**src/rtl/cpu_types_pkg.sv**
```systemverilog
// Shared types for the 5-stage core's pipeline control.
//   pctl_state_t : pipeline control FSM state
//   pctl_dec_t   : one cycle's control decision (PC enable, per-latch enable/flush, next state)
//   run_rules    : prioritised RUN-state decision shared by RUN, LWBUB and DWAIT (on dhit)
package cpu_types_pkg;

  typedef enum logic [1:0] {
    RUN    = 2'd0,
    DWAIT  = 2'd1,
    LWBUB  = 2'd2,
    HALTED = 2'd3
  } pctl_state_t;

  // Latch vectors are ordered {IF/ID, ID/EX, EX/MEM, MEM/WB}.
  typedef struct packed {
    logic        pc_en;
    logic [3:0]  en;
    logic [3:0]  flush;
    logic        dstall;  // this cycle is a dmem-miss stall
    pctl_state_t nxt;
  } pctl_dec_t;

  function automatic pctl_dec_t run_rules(input logic halt_mem, input logic mem_busy,
                                          input logic dhit, input logic branch,
                                          input logic lw, input logic jump, input logic ihit);
    pctl_dec_t d;
    d.pc_en  = 1'b1;
    d.en     = 4'b1111;
    d.flush  = 4'b0000;
    d.dstall = 1'b0;
    d.nxt    = RUN;
    if (halt_mem) begin
      // Drain only the HALT itself into MEM/WB; everything younger is squashed.
      d.pc_en = 1'b0;
      d.flush = 4'b1110;
      d.nxt   = HALTED;
    end else if (mem_busy && !dhit) begin
      // Freeze the front of the pipe, push a bubble into MEM/WB.
      d.pc_en  = 1'b0;
      d.en     = 4'b0001;
      d.flush  = 4'b0001;
      d.dstall = 1'b1;
      d.nxt    = DWAIT;
    end else if (branch) begin
      d.flush = 4'b1110;
    end else if (lw) begin
      d.pc_en = 1'b0;
      d.en    = 4'b0111;
      d.flush = 4'b0100;
      d.nxt   = LWBUB;
    end else if (jump) begin
      d.flush = 4'b1000;
    end else if (!ihit) begin
      d.pc_en = 1'b0;
      d.flush = 4'b1000;
    end
    return d;
  endfunction

endpackage

```
**src/rtl/sat_counter.sv**
```systemverilog
// Saturating up-counter with synchronous clear.
//   clk, rst : clock, asynchronous active-high reset
//   en       : count up by one (ignored once at MAX)
//   clr      : synchronous clear, wins over en
//   cnt      : current count
//   at_max   : cnt == MAX
module sat_counter #(
  parameter int unsigned   W   = 8,
  parameter logic [W-1:0]  MAX = '1
) (
  input  logic         clk,
  input  logic         rst,
  input  logic         en,
  input  logic         clr,
  output logic [W-1:0] cnt,
  output logic         at_max
);

  logic [W-1:0] cnt_q, cnt_d;

  assign at_max = (cnt_q == MAX);
  assign cnt    = cnt_q;

  always_comb begin
    cnt_d = cnt_q;
    if (clr) begin
      cnt_d = '0;
    end else if (en && !at_max) begin
      cnt_d = cnt_q + W'(1);
    end
  end

  always_ff @(posedge clk or posedge rst) begin
    if (rst) begin
      cnt_q <= '0;
    end else begin
      cnt_q <= cnt_d;
    end
  end

endmodule

```
**src/rtl/pipeline_control_unit.sv**
```systemverilog
// Pipeline control for the 5-stage core: drives PC enable and per-latch enable/flush for
// IF/ID, ID/EX, EX/MEM, MEM/WB from cache hits, load-use hazard, branch/jump and halt.
// Ports:
//   CLK, RST                 clock, asynchronous active-high reset
//   ihit, dhit               icache / dcache hit
//   dmemREN_MEM, dmemWEN_MEM MEM-stage load / store in flight
//   lw_hazard, jump_ID       load-use hazard, jump decoded in ID
//   branch_MEM, halt_MEM     taken branch / HALT at EX/MEM output
//   pc_en, en_*, flush_*     PC load enable, latch enables and bubble-load (flush wins)
//   halt                     sticky halted flag
//   stall_cnt                saturating count of non-halted cycles with pc_en=0
//   dwait_err                sticky: dmem wait reached DWAIT_MAX cycles
module pipeline_control_unit
  import cpu_types_pkg::*;
#(
  parameter int unsigned CNT_W     = 16,
  parameter int unsigned DWAIT_MAX = 64
) (
  input  logic             CLK,
  input  logic             RST,
  input  logic             ihit,
  input  logic             dhit,
  input  logic             dmemREN_MEM,
  input  logic             dmemWEN_MEM,
  input  logic             lw_hazard,
  input  logic             jump_ID,
  input  logic             branch_MEM,
  input  logic             halt_MEM,
  output logic             pc_en,
  output logic             en_IFID,
  output logic             en_IDEX,
  output logic             en_EXMEM,
  output logic             en_MEMWB,
  output logic             flush_IFID,
  output logic             flush_IDEX,
  output logic             flush_EXMEM,
  output logic             flush_MEMWB,
  output logic             halt,
  output logic [CNT_W-1:0] stall_cnt,
  output logic             dwait_err
);

  localparam int unsigned WAIT_W = $clog2(DWAIT_MAX + 1);

  pctl_state_t       state_q, state_d;
  logic              halt_q, dwait_err_q;
  pctl_dec_t         dec, ctl;
  logic              mem_busy;
  logic              stall_inc, stall_at_max;
  logic              wait_en, wait_clr, wait_at_max, wait_hit;
  logic [WAIT_W-1:0] wait_cnt;

  assign mem_busy = dmemREN_MEM | dmemWEN_MEM;

  always_comb begin
    dec = '0;
    unique case (state_q)
      RUN:    dec = run_rules(halt_MEM, mem_busy, dhit, branch_MEM, lw_hazard, jump_ID, ihit);
      // The bubble just inserted already covers the hazard; never insert a second one.
      LWBUB:  dec = run_rules(halt_MEM, mem_busy, dhit, branch_MEM, 1'b0, jump_ID, ihit);
      DWAIT: begin
        if (dhit) begin
          dec = run_rules(halt_MEM, mem_busy, dhit, branch_MEM, lw_hazard, jump_ID, ihit);
        end else begin
          // Keep stalling regardless of what else is pending behind the miss.
          dec = run_rules(1'b0, 1'b1, 1'b0, 1'b0, 1'b0, 1'b0, 1'b1);
        end
      end
      HALTED: begin
        dec.pc_en  = 1'b0;
        dec.en     = 4'b0000;
        dec.flush  = 4'b0000;
        dec.dstall = 1'b0;
        dec.nxt    = HALTED;
      end
    endcase
    state_d = dec.nxt;

    ctl = dec;
    if (RST) begin
      ctl.pc_en = 1'b0;
      ctl.en    = 4'b0000;
      ctl.flush = 4'b1111;
    end
  end

  assign pc_en       = ctl.pc_en;
  assign en_IFID     = ctl.en[3];
  assign en_IDEX     = ctl.en[2];
  assign en_EXMEM    = ctl.en[1];
  assign en_MEMWB    = ctl.en[0];
  assign flush_IFID  = ctl.flush[3];
  assign flush_IDEX  = ctl.flush[2];
  assign flush_EXMEM = ctl.flush[1];
  assign flush_MEMWB = ctl.flush[0];

  // Counters freeze once halted.
  assign stall_inc = (state_q != HALTED) && !dec.pc_en && !stall_at_max;
  assign wait_en   = dec.dstall && !wait_at_max;
  assign wait_clr  = !dec.dstall && (state_q != HALTED);
  assign wait_hit  = (wait_cnt == WAIT_W'(DWAIT_MAX));

  sat_counter #(
    .W   (CNT_W),
    .MAX ({CNT_W{1'b1}})
  ) u_stall_cnt (
    .clk    (CLK),
    .rst    (RST),
    .en     (stall_inc),
    .clr    (1'b0),
    .cnt    (stall_cnt),
    .at_max (stall_at_max)
  );

  sat_counter #(
    .W   (WAIT_W),
    .MAX (WAIT_W'(DWAIT_MAX))
  ) u_wait_cnt (
    .clk    (CLK),
    .rst    (RST),
    .en     (wait_en),
    .clr    (wait_clr),
    .cnt    (wait_cnt),
    .at_max (wait_at_max)
  );

  always_ff @(posedge CLK or posedge RST) begin
    if (RST) begin
      state_q     <= RUN;
      halt_q      <= 1'b0;
      dwait_err_q <= 1'b0;
    end else begin
      state_q     <= state_d;
      halt_q      <= (state_d == HALTED);
      dwait_err_q <= dwait_err_q | wait_hit;
    end
  end

  assign halt = halt_q;
  // Visible in the same cycle the wait count reaches the limit, then held by the flop.
  assign dwait_err = dwait_err_q | wait_hit;

endmodule

```
**config.mk**
```make
export PLATFORM = asap7
export DESIGN_NAME = pipeline_control_unit
export DESIGN_NICKNAME = d
export VERILOG_FILES = /design/src/rtl/cpu_types_pkg.sv /design/src/rtl/sat_counter.sv /design/src/rtl/pipeline_control_unit.sv
export SDC_FILE = /design/constraint.sdc
export NUM_CORES = 1
export LEC_CHECK = 0
export BUFFER_PORTS_ARGS = -buffer_cell BUFx3_ASAP7_75t_R
export CORE_UTILIZATION = 59
export CORNER = TC
export CTS_CLUSTER_SIZE = 16
export DETAILED_ROUTE_END_ITERATION = 10
export HOLD_SLACK_MARGIN = 12.0
export PLACE_DENSITY_LB_ADDON = 0.12
export SYNTH_ARGS = -nofsm -noshare
export SYNTH_HDL_FRONTEND = slang
export SYNTH_SLANG_ARGS = --single-unit
```
**constraint.sdc**
```tcl
# times in ps, capacitances in fF
create_clock -name CLK -period 690 [get_ports CLK]
set_input_delay 207 -clock CLK [delete_from_list [all_inputs] [get_ports CLK]]
set_output_delay 207 -clock CLK [all_outputs]
set_load 1 [all_outputs]
```
-- Word level (Yosys, flattened, before mapping)
Index checks and enable logic that the tools add are counted.
Widths: inputs -> output; s select.
- output and inout bits: 27
- bits of input ports: 10
- register bits after elaboration: 27
- equal/unequal tests: 7
- multiplexer cells: 35
- bitwise gates (word level): 2
- reduce and logical (&&, ||, !) cells: 14
- add/sub/neg operators: 2
- operator list (operator ; number):
    $mux 4 ; 12
    $pmux 12 s4 ; 1
    $mux 9 ; 2
    $add 16x1->16 const B ; 1
    $eq 16x16->1 const B ; 1
    $mux 7 ; 2
    $mux 12 ; 1
    $mux 1 ; 10
    $mux 2 ; 5
    $add 7x1->7 const B ; 1
    $eq 7x7->1 const B ; 1
    $logic_and 1x1->1 ; 7
    $eq 2x2->1 const B ; 3
    $logic_not 1->1 ; 5
    $mux 5 ; 1
    $mux 3 ; 1
    $eq 2x1->1 const B ; 1
    $logic_not 2->1 ; 1
    $ne 2x2->1 const B ; 1
    $or 1x1->1 ; 2
    $reduce_bool 2->1 ; 1

-- Longest topological paths before layout
- depth in word-level cells: 12
- depth in mapped cells: 7

-- Hierarchy
A second synthesis with hierarchy kept.
- cells, all modules: 212
- area, all modules: 26.988 sq um
- modules (own cells, without submodules) (module ; instances ; cells each ; sequential area each (sq um) ; area each (sq um)):
    sat_counter (u_stall_cnt) ; 1 ; 105 ; 6.065 ; 14.609
    pipeline_control_unit ; 1 ; 67 ; 1.516 ; 6.809
    sat_counter (u_wait_cnt) ; 1 ; 40 ; 2.654 ; 5.570

-- Worst setup path before layout
Ideal clock, no wire load.
- path type: input-to-output
- start point: in RST
- end point: out en_IDEX
- path slack: 109.2 ps
- cell stages on the path: 3
- data required time: 483.0 ps
- data arrival time: 373.8 ps
- buffers on the path: 1
- cells stage by stage: INVx1 AND3x1 BUFx2
- longest elaborated chain between the ends: 1
- ends and longest elaborated chain (item ; line ; text):
    start, declared ; pipeline_control_unit.sv:20 ; input logic RST,
    $mux 9 ; pipeline_control_unit.sv:80 ; if (RST) begin
    end, declared ; pipeline_control_unit.sv:31 ; output logic en_IDEX,
Every way passes these cells.

-- Worst setup path in the final report
- start point: in dhit
- end point: out flush_IFID
- longest elaborated chain between the ends: 7
- elaborated cells on any way between the ends: 9
- classes of those cells: 7 x mux; 2 x reduce/logical
- ends and longest elaborated chain (item ; line ; text):
    start, declared ; pipeline_control_unit.sv:22 ; input logic dhit,
    $logic_not 1->1 ; cpu_types_pkg.sv:37 ; end else if (mem_busy && !dhit) begin
    $logic_and 1x1->1 ; cpu_types_pkg.sv:37 ;
    $mux 9 ; cpu_types_pkg.sv:37 ;
    $mux 4 ; cpu_types_pkg.sv:32 ; if (halt_mem) begin
    $mux 12 ; pipeline_control_unit.sv:62 ; if (dhit) begin
    $pmux 12 s4 * ; pipeline_control_unit.sv:57 ; unique case (state_q)
    $mux 9 * ; pipeline_control_unit.sv:80 ;
    end, declared ; pipeline_control_unit.sv:34 ; output logic flush_IFID,
Mark *: on every way between the ends. The rest lies on a longest branch, timed or not.

==> summary.txt <==
Clocking
  – Sink Count: 27
  – H-tree Lvls: 1
  – Cts bufs inserted: 3
  – CTS tree: built
  – Reg clk slew, reported paths: 44 ps
  – Deepest clock path buffer count: 2
  – # resized after CTS: 0
  – Hold Buf Count CTS: 0
  – Worst skew pair latency: 51 ps
  – Clk Tree Root Cell: BUFx2
  – Post-CTS setup repair buffer count: 0

Flow run
  – Max Cap Viol: 0

Synth
  – Count of different cell masters after synthesis: 29
  – Mapped cell area: ~23 um2
  – Top cells by area, synth: DFFASRHQNx1 (44%), XNOR2x2 (8.4%), INVx1 (5.3%)
  – Ys async rst share: 1.00
  – Synth top area share: 0.445
  – Synthesized area per cell: 0.143 um2
  – Sequential cell area fraction in the yosys report: 0.445
  – Dominant cell type by area after synthesis: DFFASRHQNx1
  – YS warnings: 1
  – #FFs+latches synth: 27
  – Primary FF master, synth: DFFASRHQNx1
  – Mapped Cells: 161

GRT
  – Total grt overflow: 0
  – Gr usage total: 0.0775
  – Largest net degree at the start of global routing: 32
  – First-pass GRT wire length: 682 um
  – Vias in the first global route: 1602

Floorplanning
  – Rows: 22
  – DIE AREA: 68.0 um2
  – Core region area: 36.9 um2
  – Die height: ~8.2 um
  – Die span in x: 8.25 um
  – Initial Util: 0.624
  – # IOs: 37

Timing
  – Worst-margin pin slew: approximately 87 ps
  – Fmax: roughly 1.7 GHz
  – Unrepaired setup endpoints after global routing: no
  – Max-slew violations: 0
  – Final setup viols: 0
  – Period utilization: 0.852
  – Rel. slew slack: 0.728
  – Final clock skew: between 5 and 6 ps
  – Setup TNS: 0 ps
  – Final Hold Fails: 0
  – Min cycle time layout: roughly 590 ps

Min path
  – Hold Path Cell Cnt: 1
  – Hold WC Path Type: flip-flop to flip-flop

Power and ir drop
  – Switching Share: 0.342
  – Combinational share of power: 0.437
  – NetSw: between 0.06 and 0.07 mW
  – Power Dens Cells: roughly 6300 nW/um2
  – Internal power: 0.119 mW
  – Reg power frac: 0.432
  – Clk pwr share: 0.132
  – Pwr Total: 0.181 mW
  – Worst-case vdd ir drop: 2.06 mV
  – Leak: 22.0 nW

Detailed routing
  – DRC viols: 0
  – Iter 0 DRT Violations: 39
  – Vias per cell: 6.23
  – First-pass iteration count of the detailed router: 3
  – Detailed-route via count: 1664
  – Wire per inst: between 1.5 and 2 um
  – Final WL: 414 um
  – DRT antenna net count: 0

Finish
  – Highest-count cells in the layout ignoring fill and taps: BUFx3 (36), INVx1 (28), DFFASRHQNx1 (27), TIEHIx1 (27)
  – Most common cell after layout, fill and taps aside: BUFx3
  – Area Overhead vs Synth: 24.7%
  – Final non-filler cell area: 28.7 um2
  – Antenna Cells: 0
  – Number of fill cells in the layout: 185
  – Share of post-route cells with drive strength above 1: 0.368
  – Total Nets Final: 234
  – Post-layout util: 0.778

Placement
  – Cell Area, Placed: 28.3 um2
  – HPWL Detailed: 329 um
  – Number of I/O port buffers: 36
  – Final Wtd Congestion: about 0.5

Worst setup path
  – Worst Path Required: 483 ps
  – FF-to-FF path depth: 5
  – Crit path max fanout: 7
  – Worst EP arrival: 381 ps
  – CP Launch Type: primary input
  – Critical path capture point type: primary output
  – CP Class: primary input to primary output

Outcome
  – Status: complete, no violations
[area by class of cell]
type	count	area, um2	area share
inverters	28	1.22	0.0427
repair buffers	37	3.30	0.115
clock buffers	4	0.423	0.0147
flip-flops and latches	27	10.2	0.357
multi-input cells	100	11.1	0.385
well taps	44	1.28	0.0447
tie cells	27	1.18	0.0411
[worst max-delay path, cell delays in order]
cell	delay [ps]
BUFx3	20
AO21x2	34
OA31x2	35
AO21x1	25
AND2x2	21
AO21x1	20
BUFx3	18
[registers in the layout, indices dropped and copies added, names as in the netlist]
| signal | count |
|---|---|
| u_stall_cnt.cnt | 16 |
| u_wait_cnt.cnt | 7 |
| state_q | 2 |
| dwait_err_q | 1 |
| halt | 1 |
[metrics by stage]
step / hold WS, ps / setup WS, ps / instances
CTS: 52.2 / 103 / 267
floorplan: 53.6 / 109 / 187
finish: 51.9 / 102 / 267
global route: 55.3 / 97.2 / 267
detailed placement: 54.0 / 103 / 263
global placement: 53.8 / 108 / 263
[power groups by stage]
stage / Combinational [mW] / Sequential [mW] / Clock [mW]
4_1_cts: 0.0799 / 0.0781 / 0.0242
5_1_grt: 0.0829 / 0.0794 / 0.0254
2_1_floorplan: 0.0538 / 0.0776 / 0
6_report: 0.0792 / 0.0783 / 0.0239
3_3_place_gp: 0.0783 / 0.0793 / 0
3_5_place_dp: 0.0797 / 0.0797 / 0
[Yosys cell counts (2+ instances only)]
master and n:
INVx1 28, DFFASRHQNx1 27, OR3x1 12, OR4x1 12
XNOR2x2 12, AND3x1 6, AO21x1 6, OA211x2 6
OAI21x1 6, AND2x2 5, NAND2x1 5, NOR2x1 5
OR2x2 5, OA21x2 4, OR5x1 4, BUFx2 3
OR5x2 2, XNOR2x1 2
[metal layers]
metal,share of wire,routed length (um),vias to the layer above,GRT usage
M1,-,-,642,-
M2,0.35,143,893,0.158
M3,0.52,215,110,0.169
M4,0.092,38,19,0.0252
M5,0.041,17,0,0.0251
M6,0,0,0,0
M7,0,0,-,0
[final timing paths]
check	slack (ps)	start	endpoint
min in group asynchronous	172	RST	dwait_err_q
setup / recovery	102	dhit	flush_IFID
setup reg to reg	357	state_q[1]	u_stall_cnt.cnt[6]
hold / removal	52	dwait_err_q	dwait_err_q
max in group asynchronous	485	RST	u_stall_cnt.cnt[13]
hold reg to reg	52	dwait_err_q	dwait_err_q
[logic make-up (layout without fill, tap and decap cells)]
group / after synthesis / in the layout / share of synthesized area
other: 1 / 27 / 0.00190
DFF: 27 / 27 / 0.445
AOI/OAI and AO/OA: 28 / 28 / 0.142
and+or+nand+nor: 58 / 58 / 0.239
buffers and inverters: 33 / 69 / 0.0728
xor gates and xnor gates: 14 / 14 / 0.0988
Power figures use the tool's default switching activity.
